[src/rtl/bcd_div3_scheduler_if.sv]
// Requester and result handshake bundle for bcd_div3_scheduler.
interface bcd_div3_scheduler_if #(
  parameter int unsigned NUM_DIGITS = 4
) ();
  logic                    req0;
  logic [4*NUM_DIGITS-1:0] din0;
  logic                    ack0;
  logic                    req1;
  logic [4*NUM_DIGITS-1:0] din1;
  logic                    ack1;
  logic                    res_valid;
  logic                    res_ready;
  logic                    res_div3;
  logic                    res_invalid;
  logic                    res_id;

  // Requesters and result consumer
  modport master (
    output req0, din0, req1, din1, res_ready,
    input  ack0, ack1, res_valid, res_div3, res_invalid, res_id
  );

  // Scheduler side
  modport slave (
    input  req0, din0, req1, din1, res_ready,
    output ack0, ack1, res_valid, res_div3, res_invalid, res_id
  );
endinterface

[src/rtl/bcd_div3_scheduler.sv]
// Two-requester round-robin front end with a serial BCD mod-3 engine.
// One digit is folded per cycle, LSD first; the result is held until accepted.
module bcd_div3_scheduler #(
  parameter int unsigned NUM_DIGITS = 4
) (
  input  logic                    clk,
  input  logic                    rst,
  bcd_div3_scheduler_if.slave     bus,
  output logic                    busy
);

  localparam int unsigned W    = 4 * NUM_DIGITS;
  localparam int unsigned CntW = (NUM_DIGITS > 1) ? $clog2(NUM_DIGITS) : 1;
  localparam logic [CntW-1:0] LastCnt = CntW'(NUM_DIGITS - 1);

  typedef enum logic [1:0] {StIdle, StRun, StDone} state_e;

  state_e          state_q, state_d;
  logic [W-1:0]    shreg_q, shreg_d;
  logic [1:0]      residue_q, residue_d;
  logic            invalid_q, invalid_d;
  logic [CntW-1:0] cnt_q, cnt_d;
  logic            ack0_q, ack0_d;
  logic            ack1_q, ack1_d;
  logic            res_valid_q, res_valid_d;
  logic            res_div3_q, res_div3_d;
  logic            res_invalid_q, res_invalid_d;
  logic            res_id_q, res_id_d;
  logic            last_q, last_d;  // id of last accepted grant
  logic            busy_q, busy_d;

  logic [3:0]      digit;
  logic [1:0]      dig_mod3;
  logic [2:0]      sum;
  logic            grant1;

  assign digit = shreg_q[3:0];

  // Digit mod 3 lookup, defined for all 16 nibble values
  always_comb begin
    dig_mod3 = 2'd0;
    unique case (digit)
      4'd1, 4'd4, 4'd7, 4'd10, 4'd13: dig_mod3 = 2'd1;
      4'd2, 4'd5, 4'd8, 4'd11, 4'd14: dig_mod3 = 2'd2;
      default:                        dig_mod3 = 2'd0;
    endcase
  end

  // Next-state and output logic for the IDLE/RUN/DONE sequencer
  always_comb begin
    state_d       = state_q;
    shreg_d       = shreg_q;
    residue_d     = residue_q;
    invalid_d     = invalid_q;
    cnt_d         = cnt_q;
    ack0_d        = 1'b0;
    ack1_d        = 1'b0;
    res_valid_d   = res_valid_q;
    res_div3_d    = res_div3_q;
    res_invalid_d = res_invalid_q;
    res_id_d      = res_id_q;
    last_d        = last_q;
    grant1        = 1'b0;
    sum           = {1'b0, residue_q} + {1'b0, dig_mod3};

    unique case (state_q)
      StIdle: begin
        if (bus.req0 || bus.req1) begin
          // Requester 1 wins alone, or on contention when 0 held the last grant
          grant1    = bus.req1 & (~bus.req0 | ~last_q);
          shreg_d   = grant1 ? bus.din1 : bus.din0;
          residue_d = 2'd0;
          invalid_d = 1'b0;
          cnt_d     = '0;
          res_id_d  = grant1;
          ack0_d    = ~grant1;
          ack1_d    = grant1;
          state_d   = StRun;
        end
      end
      StRun: begin
        unique case (sum)
          3'd1, 3'd4: residue_d = 2'd1;
          3'd2:       residue_d = 2'd2;
          default:    residue_d = 2'd0;
        endcase
        invalid_d = invalid_q | (digit > 4'd9);
        shreg_d   = shreg_q >> 4;
        cnt_d     = cnt_q + CntW'(1);
        if (cnt_q == LastCnt) begin
          cnt_d         = '0;
          res_valid_d   = 1'b1;
          res_div3_d    = (residue_d == 2'd0) & ~invalid_d;
          res_invalid_d = invalid_d;
          state_d       = StDone;
        end
      end
      StDone: begin
        if (res_valid_q && bus.res_ready) begin
          res_valid_d = 1'b0;
          last_d      = res_id_q;
          state_d     = StIdle;
        end
      end
      default: state_d = StIdle;
    endcase

    busy_d = (state_d != StIdle);
  end

  // State registers; reset leaves requester 0 with priority
  always_ff @(posedge clk or posedge rst) begin
    if (rst) begin
      state_q       <= StIdle;
      shreg_q       <= '0;
      residue_q     <= 2'd0;
      invalid_q     <= 1'b0;
      cnt_q         <= '0;
      ack0_q        <= 1'b0;
      ack1_q        <= 1'b0;
      res_valid_q   <= 1'b0;
      res_div3_q    <= 1'b0;
      res_invalid_q <= 1'b0;
      res_id_q      <= 1'b0;
      last_q        <= 1'b1;
      busy_q        <= 1'b0;
    end else begin
      state_q       <= state_d;
      shreg_q       <= shreg_d;
      residue_q     <= residue_d;
      invalid_q     <= invalid_d;
      cnt_q         <= cnt_d;
      ack0_q        <= ack0_d;
      ack1_q        <= ack1_d;
      res_valid_q   <= res_valid_d;
      res_div3_q    <= res_div3_d;
      res_invalid_q <= res_invalid_d;
      res_id_q      <= res_id_d;
      last_q        <= last_d;
      busy_q        <= busy_d;
    end
  end

  assign bus.ack0        = ack0_q;
  assign bus.ack1        = ack1_q;
  assign bus.res_valid   = res_valid_q;
  assign bus.res_div3    = res_div3_q;
  assign bus.res_invalid = res_invalid_q;
  assign bus.res_id      = res_id_q;
  assign busy            = busy_q;

endmodule

[src/flat_wrapper.sv]
// flat-port wrapper written by rule: the top's interface ports become plain ports
module bcd_div3_scheduler_flat 
#(
  parameter int unsigned NUM_DIGITS = 4
)
  (clk, rst, busy, bus_req0, bus_din0, bus_req1, bus_din1, bus_res_ready, bus_ack0, bus_ack1, bus_res_valid, bus_res_div3, bus_res_invalid, bus_res_id);
  bcd_div3_scheduler_if #(.NUM_DIGITS(NUM_DIGITS)) bus_i ();
  input  logic clk;
  input  logic rst;
  output logic busy;
  input wire logic [$bits(bus_i.req0)-1:0] bus_req0;
  input wire logic [$bits(bus_i.din0)-1:0] bus_din0;
  input wire logic [$bits(bus_i.req1)-1:0] bus_req1;
  input wire logic [$bits(bus_i.din1)-1:0] bus_din1;
  input wire logic [$bits(bus_i.res_ready)-1:0] bus_res_ready;
  output wire logic [$bits(bus_i.ack0)-1:0] bus_ack0;
  output wire logic [$bits(bus_i.ack1)-1:0] bus_ack1;
  output wire logic [$bits(bus_i.res_valid)-1:0] bus_res_valid;
  output wire logic [$bits(bus_i.res_div3)-1:0] bus_res_div3;
  output wire logic [$bits(bus_i.res_invalid)-1:0] bus_res_invalid;
  output wire logic [$bits(bus_i.res_id)-1:0] bus_res_id;
  assign bus_i.req0 = bus_req0;
  assign bus_i.din0 = bus_din0;
  assign bus_i.req1 = bus_req1;
  assign bus_i.din1 = bus_din1;
  assign bus_i.res_ready = bus_res_ready;
  assign bus_ack0 = bus_i.ack0;
  assign bus_ack1 = bus_i.ack1;
  assign bus_res_valid = bus_i.res_valid;
  assign bus_res_div3 = bus_i.res_div3;
  assign bus_res_invalid = bus_i.res_invalid;
  assign bus_res_id = bus_i.res_id;
  bcd_div3_scheduler #(.NUM_DIGITS(NUM_DIGITS)) u_core (.clk(clk), .rst(rst), .bus(bus_i), .busy(busy));
endmodule
[config.mk]
export PLATFORM = ihp-sg13g2
export DESIGN_NAME = bcd_div3_scheduler_flat
export DESIGN_NICKNAME = d
export VERILOG_FILES = /design/src/rtl/bcd_div3_scheduler_if.sv /design/src/rtl/bcd_div3_scheduler.sv /design/src/flat_wrapper.sv
export SDC_FILE = /design/constraint.sdc
export NUM_CORES = 1
export LEC_CHECK = 0
export BUFFER_PORTS_ARGS = -buffer_cell sg13g2_buf_2
export CORE_MARGIN = 24
export CORE_UTILIZATION = 40
export DETAILED_ROUTE_END_ITERATION = 8
export PLACE_DENSITY = 0.61
export RECOVER_POWER = 25
export SKIP_LAST_GASP = 1
export SLEW_MARGIN = 20
export SYNTH_ARGS = -nofsm -noshare
export SYNTH_HDL_FRONTEND = slang
export SYNTH_SLANG_ARGS = --single-unit
[constraint.sdc]
create_clock -name clk -period 1.4 [get_ports clk]
set_input_delay 0.07 -clock clk [delete_from_list [all_inputs] [get_ports clk]]
set_output_delay 0.07 -clock clk [all_outputs]
set_load 0.02 [all_outputs]
==> summary.md, run 1 <==
| Metric | Value |
|---|---|
| Status | `complete, no violations` |
| Setup TNS | `0 ns` |
| First-pass GRT wire length | `9300 µm` |
| Placed insts | `roughly 230` |
| DR pass1 iterations | `4` |
| Synth Instances | `181` |
| Max-fanout violation count | `0` |
| Min Tclk post-route | `1.21 ns` |
| Max Cap Viol | `0` |
| Core area | `8010 µm²` |
| Crit. End Element | `flip-flop` |
| Clk_skew | `0.00348 ns` |
| Initial Utilization | `42.8%` |
| CTS clk-pin slew, worst paths | `0.04 ns` |
| Post-synth top area share | `44.3%` |
| Slew @ Worst Pin | `0.356 ns` |
| Average wire per standard cell | `25.0 µm` |
| Initial antenna violation count | `0` |
| Post-CTS sizing | `0` |
| # hold bufs at CTS | `0` |
| Setup Fix Bufs, Post-CTS | `0` |
| TritonCTS Sinks | `31` |
| Total Wirelength | `6030 µm` |
| Cell area after layout | `3880 µm²` |
| Seq/Total Area, Yosys | `44.3%` |
| Largest family of logic cells by synthesized area | `multiplexers` |
| I/O pins | `44` |
| Largest area contributor in the netlist | `dfrbpq_1` |
| Worst vdd rail ir drop | `6.28 mV` |
| Peak fanout along the critical path | `8` |
| Number of buffers added on ports | `43` |
| Top layer in use | `Metal4` |
| Area grow syn2layout | `13.2%` |
| RSZ-0062 raised after global routing | `false` |
| Row cnt | `23` |
| Syn Area/Cell | `18.9 µm²` |
| Post-synth top flop | `dfrbpq_1` |
| Clock Root Buffer | `buf_4` |
| Post-DP HPWL | `between 4000 and 5000 µm` |
| #FFs+latches synth | `31` |
| Metal3 Wirelength | `around 2600 µm` |
| Tapcell Cnt | `0` |
| Syn nets | `218` |
| Pwr dens | `1000 nW/µm²` |
| Vias in the first global route | `between 1,500 and 2,000` |
| Arrival time worst endpoint | `1.31 ns` |
| DRC errors left | `0` |
| DIE HEIGHT | `141 µm` |
| DIE WIDTH | `141 µm` |
| Post-synthesis cell area | `~3400 µm²` |
| Final net count | `approximately 280` |
| Simple-gate share of the synthesized area | `15.4%` |
| Crit Path Category | `reg -> reg` |
| Placed cell area | `roughly 3700 µm²` |
| Clock Latency Late Sink | `~0.22 ns` |
| Largest net degree at the start of global routing | `9` |
| GRT overflow | `0` |
| Die area | `a little under 20,000 µm²` |
| Final ANT Viol Nets | `0` |
| Compound-Gate Fraction of Synth Area | `7.46%` |
| ANT cells | `0` |
| Most common cell in the netlist | `mux2_1` |
| Slew margin rel. | `85.8%` |
| Routability cong. | `~0.52` |
| Fin. max-slew vios | `0` |
| Mux contribution to synthesized area | `about a quarter` |
| DRT Metal2 WL | `approximately 3400 µm` |
| Post-synthesis xor/xnor area fraction | `1.27%` |
| Commonest cells in the netlist | `mux2_1 (45), dfrbpq_1 (31), nand2_1 (13)` |
| Final Hold Fails | `0` |
| Hold WC Path Type | `in -> reg` |
| GRT Total Usage | `4.35%` |
| WP data required | `1.50 ns` |
| Via count | `roughly 1,400` |
| Final Setup Violations | `0` |
| Cts bufs inserted | `9` |
| CTS Buffer Depth | `2` |
| Highest Clock Rate | `829 MHz` |
| TritonCTS clock tree | `built` |
| Fin cells | `between 200 and 250` |
| Synth area leaders | `dfrbpq_1 (44%), mux2_1 (24%), nand2_1 (2.8%)` |
| Leakage power | `279 nW` |
| H-tree levels | `3` |
| Vias per cell | `5.71` |
| Ys Warns | `1` |
| First DRT Iteration DRCs | `46` |
| Metal4 wire length | `~50 µm` |
| Period utilization | `86.2%` |
| Synth unique cells | `30` |
| Startpoint types | `flip-flop` |
| Share of post-route cells with drive strength above 1 | `about 24%` |
## layout by cell type (no fill, tap or decap), drive strengths merged
cell / Yosys / layout
a21o: 5 / 5
a21oi: 1 / 1
a221oi: 1 / 1
a22oi: 8 / 8
and2: 3 / 3
and3: 1 / 1
and4: 1 / 1
buf: 12 / 71
dfrbpq: 31 / 31
inv: 9 / 10
mux2: 45 / 45
nand2: 13 / 13
nand2b: 4 / 4
nand3: 4 / 4
nand3b: 3 / 3
nand4: 2 / 2
nor2: 7 / 7
nor2b: 9 / 9
nor3: 5 / 5
o21ai: 9 / 9
or2: 3 / 3
or3: 1 / 1
or4: 1 / 1
xnor2: 2 / 2
xor2: 1 / 1
## sequential cells by signal, summed over array words and instances, names as in the netlist
name and cells:
u_core.bus.ack0 1, u_core.bus.ack1 1, u_core.bus.res_div3 1, u_core.bus.res_id 1, u_core.bus.res_invalid 1, u_core.bus.res_valid 1, u_core.busy 1, u_core.cnt_q 2
u_core.invalid_q 1, u_core.last_q 1, u_core.residue_q 2, u_core.shreg_q 16, u_core.state_q 2
## layout make-up
cell class	count	area [µm²]
inverters	9	49.0
clock buffers	9	131
clock inverters	1	5.44
fillers	474	4130
flip-flops and latches	31	1520
repair buffers	62	532
multi-input cells	129	1640
## final timing paths
path,startpoint,to,slack [ns],cells past startpoint
hold reg to reg,u_core.last_q$_DFFE_PP1P_,u_core.last_q$_DFFE_PP1P_,0.29,2
setup reg to reg,u_core.last_q$_DFFE_PP1P_,u_core.shreg_q[10]$_DFFE_PP0P_,0.19,5
min in group asynchronous,rst,u_core.busy$_DFF_PP0_,0.16,2
setup / recovery,u_core.last_q$_DFFE_PP1P_,u_core.shreg_q[10]$_DFFE_PP0P_,0.19,5
max in group asynchronous,rst,u_core.shreg_q[2]$_DFFE_PP0P_,0.95,3
hold / removal,bus_res_ready,u_core.last_q$_DFFE_PP1P_,0.06,3
## power breakdown
part / internal (mW) / switching [mW]
logic: 0.869 / 0.651
registers: 1.75 / 0.188
clock network: 0.236 / 0.197
## kinds of logic (layout without fill, tap and decap cells)
| logic type | after synthesis | in the layout |
|---|---|---|
| and+or+nand+nor | 57 | 57 |
| muxes | 45 | 45 |
| DFF | 31 | 31 |
| AOI/OAI and AO/OA | 24 | 24 |
| buffers and inverters | 21 | 81 |
| xor gates and xnor gates | 3 | 3 |
## metrics by stage
stage               hold WS (ns)  setup slack, ns  power, mW  util (%)
global placement           0.277            0.172       3.46      46.7
global route              0.0631           0.0896       4.13      48.4
CTS                       0.0535            0.150       3.92      48.4
detailed placement         0.289            0.164       3.48      46.7
finish                    0.0634            0.193       3.89      48.4
floorplan                  0.195            0.403       3.29         -
## routing by layer
layer / vias to the layer above / GRT usage [%]
Metal1: 777 / -
Metal2: 587 / 11.1
Metal3: 13 / 6.81
Metal4: 0 / 0
Metal5: - / 0
## worst max-delay path, cell delays in order (launching register included)
cell and delay (ns):
dfrbpq_1 0.18, o21ai_1 0.23, buf_1 0.25, mux2_1 0.21
mux2_1 0.11, mux2_1 0.11
Power figures use the tool's default switching activity.
==> run 2: changes to the inputs <==
--- a/config.mk
+++ b/config.mk
@@ -10,5 +10,5 @@
 export CORE_UTILIZATION = 40
 export DETAILED_ROUTE_END_ITERATION = 8
-export PLACE_DENSITY = 0.61
+export PLACE_DENSITY_LB_ADDON = 0.25
 export RECOVER_POWER = 25
 export SKIP_LAST_GASP = 1
==> constraint.sdc (replaced) <==
create_clock -name clk -period 1.4 [get_ports clk]
set_input_delay 0.07 -clock clk [delete_from_list [all_inputs] [get_ports clk]]
set_output_delay 0.07 -clock clk [all_outputs]
set_load 0.01 [all_outputs]
==> run 2 against run 1 <==
Against the previous run: wire length grew 0.22%; first-iteration DRC count grew 120%; sequential power is essentially flat; combinational power is essentially flat; register-to-register slack is essentially flat; critical path depth grew 1; non-clock buffer count shrank 1; clock skew is essentially flat; cell area grew 0.61%; core utilization grew 0.29 points; critical path type unchanged; critical endpoint is now u_core.bus.res_div3$_DFFE_PP0P_; largest cell class unchanged; largest power group unchanged.
==> summary.md, run 2 (synthesis results as in run 1) <==
| Metric | Value |
|---|---|
| Period utilization | `85.9% (-0.26 points)` |
| Max reg flops | `16 (unchanged)` |
| CTS clk-pin slew, worst paths | `0.04 ns (about the same)` |
| Overall power | `3.88 mW (-0.29%)` |
| Highest Clock Rate | `831 MHz (+0.30%)` |
| Post-CTS sizing | `0 (unchanged)` |
| Pwr dens | `993 nW/µm² (-0.89%)` |
| Row cnt | `23 (unchanged)` |
| Share of post-route cells with drive strength above 1 | `24.6% (+0.52 points)` |
| Setup TNS | `0 ns (unchanged)` |
| Total Wirelength | `6040 µm (+0.22%)` |
| Hold WC Path Type | `in -> reg` |
| Commonest non-fill, non-tap cells in the layout | `mux2_1 (45), buf_2 (44), dfrbpq_1 (31)` |
| Commonest non-fill, non-tap cell in the layout | `mux2_1` |
| Clock Root Buffer | `buf_4` |
| Average wire per standard cell | `25.2 µm (+0.63%)` |
| Vias in the first global route | `1,493 (-2.7%)` |
| Setup Fix Bufs, Post-CTS | `0 (unchanged)` |
| Worst vdd rail ir drop | `6.95 mV (+11%)` |
| First DRT Iteration DRCs | `100 (+120%)` |
| RSZ-0062 raised after global routing | `false` |
| Leakage power | `276 nW (-1.1%)` |
| Crit path buffers/inverters | `1 (unchanged)` |
| Final Hold Fails | `0 (unchanged)` |
| Slew margin rel. | `86.2% (+0.38 points)` |
| Routing usage on Metal3 | `7.17% (+0.36 points)` |
| Slew @ Worst Pin | `0.346 ns (-0.00964 ns)` |
| Die area | `19,800 µm² (unchanged)` |
| Area grow syn2layout | `13.9%` |
| Clock Latency Late Sink | `0.22 ns (about the same)` |
| Critical path's top delay family | `compound AO/OA/AOI/OAI gates` |
| Arrival time worst endpoint | `1.30 ns (about the same)` |
| I/O pins | `44 (unchanged)` |
| TritonCTS Sinks | `31 (unchanged)` |
| WP data required | `1.50 ns (about the same)` |
| DRT Metal2 WL | `3370 µm (-1.4%)` |
| Post-DP HPWL | `4840 µm (-2.5%)` |
| Initial Utilization | `42.8% (unchanged)` |
| Final net count | `278 (-0.36%)` |
| Placed cell area | `3770 µm² (+0.73%)` |
| DIE WIDTH | `141 µm (unchanged)` |
| Initial antenna violation count | `0 (unchanged)` |
| Min Tclk post-route | `1.20 ns (-0.00358 ns)` |
| CTS Buffer Depth | `2 (unchanged)` |
| Register Area | `1520 µm² (unchanged)` |
| Via count | `1,416 (+2.8%)` |
| Crit Path Category | `reg -> reg` |
| Peak fanout along the critical path | `7 (-1)` |
| Metal4 wire length | `86 µm (+76%)` |
| Metal2 Track Usage GR | `10.9% (-0.16 points)` |
| # hold bufs at CTS | `0 (unchanged)` |
| Most used routing layer | `Metal2` |
| Multi-input gate area | `1640 µm² (unchanged)` |
| Max-fanout violation count | `0 (unchanged)` |
| DIE HEIGHT | `141 µm (unchanged)` |
| Cell area after layout | `3900 µm² (+0.61%)` |
| Number of buffers added on ports | `43 (unchanged)` |
| Largest net degree at the start of global routing | `9 (unchanged)` |
| H-tree levels | `3 (unchanged)` |
| Fin. max-slew vios | `0 (unchanged)` |
| Max Cap Viol | `0 (unchanged)` |
| DR pass1 iterations | `4 (unchanged)` |
| Fill cells | `485 (+2.3%)` |
| Worst path cell trace | `buf_2, nor2b_2, or3_1, a22oi_1, a221oi_1, a21o_1` |
| Crit-path max cell delay | `0.22 ns (-0.03 ns)` |
| Metal4 Use GR | `0% (unchanged)` |
| GRT overflow | `0 (unchanged)` |
| Crit. End Element | `flip-flop` |
| Final ANT Viol Nets | `0 (unchanged)` |
| TritonCTS clock tree | `built` |
| Cts bufs inserted | `9 (unchanged)` |
| Clk_skew | `0.00310 ns (-0.000382 ns)` |
| DRC errors left | `0 (unchanged)` |
| Core area | `8010 µm² (unchanged)` |
| Routability cong. | `0.504 (-2.8%)` |
| Status | `complete, no violations` |
| Startpoint types | `flip-flop` |
| Metal3 Wirelength | `2580 µm (+1.0%)` |
| Tapcell Cnt | `0 (unchanged)` |
| ANT cells | `0 (unchanged)` |
| First-pass GRT wire length | `9400 µm (+1.0%)` |
| Max stage delay cell, worst path | `dfrbpq_1` |
| Biggest register | `u_core.shreg_q` |
| Final Setup Violations | `0 (unchanged)` |
| Vias per cell | `5.90 (+3.3%)` |
| GRT Total Usage | `4.42% (+0.066 points)` |
-- run 2: worst paths after layout --
kind / from / endpoint / slack [ns] / cells past startpoint
max in group asynchronous: rst / u_core.shreg_q[15]$_DFFE_PP0P_ / 0.75 / 4
min in group asynchronous: rst / u_core.invalid_q$_DFFE_PP0P_ / 0.18 / 2
worst max register to register: u_core.shreg_q[1]$_DFFE_PP0P_ / u_core.bus.res_div3$_DFFE_PP0P_ / 0.20 / 6
worst min register to register: u_core.last_q$_DFFE_PP1P_ / u_core.last_q$_DFFE_PP1P_ / 0.29 / 2
worst max-delay path: u_core.shreg_q[1]$_DFFE_PP0P_ / u_core.bus.res_div3$_DFFE_PP0P_ / 0.20 / 6
worst min-delay path: bus_res_ready / u_core.last_q$_DFFE_PP1P_ / 0.07 / 3
-- run 2: power by group --
group	total, mW	switching, mW	internal (mW)
clock network	0.434	0.198	0.236
logic	1.51	0.628	0.880
registers	1.93	0.189	1.75
-- run 2: area by class of cell --
class                   instances  area share (%)
flip-flops and latches         31            38.9
clock buffers                   9            3.35
multi-input cells             129            42.1
repair buffers                 61            14.2
clock inverters                 1           0.139
inverters                       9            1.26
-- run 2: tightest hold or removal path: cells and delay by family --
family                 cells  cell delay (ns)
buffers and inverters      1             0.07
AND/OR/NAND/NOR            1             0.06
AO/OA/AOI/OAI              1             0.06
-- run 2: stage by stage --
| step | hold slack [ns] | std cells | util [%] | setup WS [ns] |
|---|---|---|---|---|
| 2_1_floorplan | 0.195 | 181 | - | 0.403 |
| 3_3_place_gp | 0.283 | 230 | 47.1 | 0.224 |
| 3_5_place_dp | 0.285 | 230 | 47.1 | 0.202 |
| 4_1_cts | 0.0652 | 240 | 48.8 | 0.187 |
| 5_1_grt | 0.0685 | 240 | 48.7 | 0.105 |
| 6_report | 0.0713 | 240 | 48.7 | 0.197 |
-- run 2: layer usage --
layer,share of wire (%),vias up
Metal5,0,-
Metal4,1.4,0
Metal3,43,19
Metal2,56,620
Metal1,-,777
==> run 3: changes to the inputs <==
- REMOVE_ABC_BUFFERS: default -> 1
- TNS_END_PERCENT: default -> 100
==> run 3 against run 2 <==
Against the previous run: cell count increased by 1.3%; combinational power about the same; clock skew decreased by 0.00058 ns; fmax decreased by 0.49%; global-route usage decreased by 0.18 points; count of clock-buffer cells in the layout unchanged; wire length decreased by 2.4%; register-to-register slack about the same; sequential share of layout area increased by 0.11 points.
==> summary.md, run 3 (synthesis results as in run 1) <==
| Metric | Value |
|---|---|
| Status | `complete, no violations` |
| DIE WIDTH | `141 µm (unchanged)` |
| Clk_skew | `0.00252 ns (-0.000580 ns)` |
| Row cnt | `23 (unchanged)` |
| Share of post-route cells with drive strength above 1 | `23.5% (-1.1 points)` |
| Hold Path Origin | `bus_res_ready` |
| DR pass1 iterations | `4 (unchanged)` |
| Average wire per standard cell | `24.3 µm (-3.6%)` |
| ANT cells | `0 (unchanged)` |
| Final net count | `281 (+1.1%)` |
| GRT Total Usage | `4.24% (-0.18 points)` |
| Period utilization | `86.4% (+0.42 points)` |
| Overall power | `3.87 mW (-0.28%)` |
| Cts bufs inserted | `9 (unchanged)` |
| I/O pins | `44 (unchanged)` |
| Arrival time worst endpoint | `1.32 ns (+0.02 ns)` |
| Final Setup Violations | `0 (unchanged)` |
| Post-CTS sizing | `0 (unchanged)` |
| CTS clk-pin slew, worst paths | `0.04 ns (about the same)` |
| Placed insts | `233 (+1.3%)` |
| H-tree levels | `3 (unchanged)` |
| DIE HEIGHT | `141 µm (unchanged)` |
| TritonCTS clock tree | `built` |
| Highest Clock Rate | `827 MHz (-0.49%)` |
| Total Wirelength | `5890 µm (-2.4%)` |
| Final Hold Fails | `0 (unchanged)` |
| Post-DP HPWL | `4840 µm (about the same)` |
| Worst vdd rail ir drop | `4.43 mV (-36%)` |
| Vias per cell | `5.85 (-0.89%)` |
| Crit Path Category | `reg -> reg` |
| First-pass GRT wire length | `9170 µm (-2.5%)` |
| Multi-input gate area | `1640 µm² (unchanged)` |
| Register Area | `1520 µm² (unchanged)` |
| Leakage power | `277 nW (+0.29%)` |
| Final core utilization | `48.6% (-0.14 points)` |
| Setup Fix Bufs, Post-CTS | `0 (unchanged)` |
| Initial Utilization | `42.8% (unchanged)` |
| First DRT Iteration DRCs | `67 (-33%)` |
| Initial antenna violation count | `0 (unchanged)` |
| Fin. max-slew vios | `0 (unchanged)` |
| RSZ-0062 raised after global routing | `false` |
| Crit. End Element | `flip-flop` |
| Number of buffers added on ports | `43 (unchanged)` |
| Tapcell Cnt | `0 (unchanged)` |
| GRT overflow | `0 (unchanged)` |
| Critical path origin | `u_core.shreg_q[2]$_DFFE_PP0P_` |
| Commonest non-fill, non-tap cell in the layout | `mux2_1` |
| DRC errors left | `0 (unchanged)` |
| Min Tclk post-route | `1.21 ns (+0.00595 ns)` |
| Clock Latency Late Sink | `0.22 ns (about the same)` |
| Setup TNS | `0 ns (unchanged)` |
| Vias in the first global route | `1,525 (+2.1%)` |
| Peak fanout along the critical path | `7 (unchanged)` |
| Slew @ Worst Pin | `0.309 ns (-0.0375 ns)` |
| Fill cells | `485 (unchanged)` |
| Hold WC Path Type | `in -> reg` |
| Fin cells | `243 (+1.3%)` |
| Clock Root Buffer | `buf_4` |
| Slew margin rel. | `87.7% (+1.5 points)` |
| Max Cap Viol | `0 (unchanged)` |
| # hold bufs at CTS | `0 (unchanged)` |
| Routability cong. | `0.518 (+2.8%)` |
| Area grow syn2layout | `13.6%` |
| Via count | `1,421 (+0.35%)` |
| Final ANT Viol Nets | `0 (unchanged)` |
| CTS Buffer Depth | `2 (unchanged)` |
| Max-fanout violation count | `0 (unchanged)` |
| Startpoint types | `flip-flop` |
| Biggest register | `u_core.shreg_q` |
| Critical R2R Launch | `u_core.shreg_q[2]$_DFFE_PP0P_` |
| WP data required | `1.51 ns (about the same)` |
| Largest net degree at the start of global routing | `9 (unchanged)` |
| Core area | `8010 µm² (unchanged)` |
| Pre-CTS setup slack | `0.196 ns (-0.00574 ns)` |
| Pwr dens | `993 nW/µm² (about the same)` |
| Commonest non-fill, non-tap cells in the layout | `mux2_1 (45), buf_2 (44), dfrbpq_1 (31)` |
| Max reg flops | `16 (unchanged)` |
| Final WS setup | `0.191 ns (-0.00595 ns)` |
| TritonCTS Sinks | `31 (unchanged)` |
| Die area | `19,800 µm² (unchanged)` |
[run 3: path summary, 6_finish.rpt]
path,end,slack [ns],depth (start not counted)
worst max-delay path,u_core.bus.res_div3$_DFFE_PP0P_,0.19,6
worst min-delay path,u_core.last_q$_DFFE_PP1P_,0.07,3
worst max register to register,u_core.bus.res_div3$_DFFE_PP0P_,0.19,6
worst min register to register,u_core.bus.res_invalid$_DFFE_PP0P_,0.29,2
max in group asynchronous,u_core.bus.res_invalid$_DFFE_PP0P_,0.81,4
min in group asynchronous,u_core.bus.ack0$_DFF_PP0_,0.15,2
[run 3: per-layer routing]
metal	routed length, µm	vias to the layer above	GRT usage, %	share of wire (%)
Metal2	3210	625	10.4	54
Metal3	2640	9	6.95	45
Metal5	0	-	0	0
Metal4	47	0	0	0.80
Metal1	-	787	-	-
[run 3: cell type report]
class	instances	share of cell area (%)
repair buffers	64	14.0
flip-flops and latches	31	39.0
multi-input cells	129	42.2
inverters	9	1.26
clock buffers	9	3.36
clock inverters	1	0.140
[run 3: worst max-delay path: stages, from the launching register on]
cell	delay [ns]
dfrbpq_1	0.22
buf_1	0.17
nor2b_1	0.22
or4_1	0.14
a21o_1	0.11
and4_1	0.13
a21o_1	0.10
[run 3: power by group]
group,switching [mW],internal (mW)
logic,0.639,0.868
clock network,0.200,0.236
registers,0.176,1.75
[run 3: through the flow]
stage                     hold WS [ns]  area, µm²
after CTS                       0.0639       3900
after global placement           0.282       3760
final                           0.0709       3890
after global routing            0.0614       3890
after detailed placement         0.281       3760
after floorplan                  0.195       3210
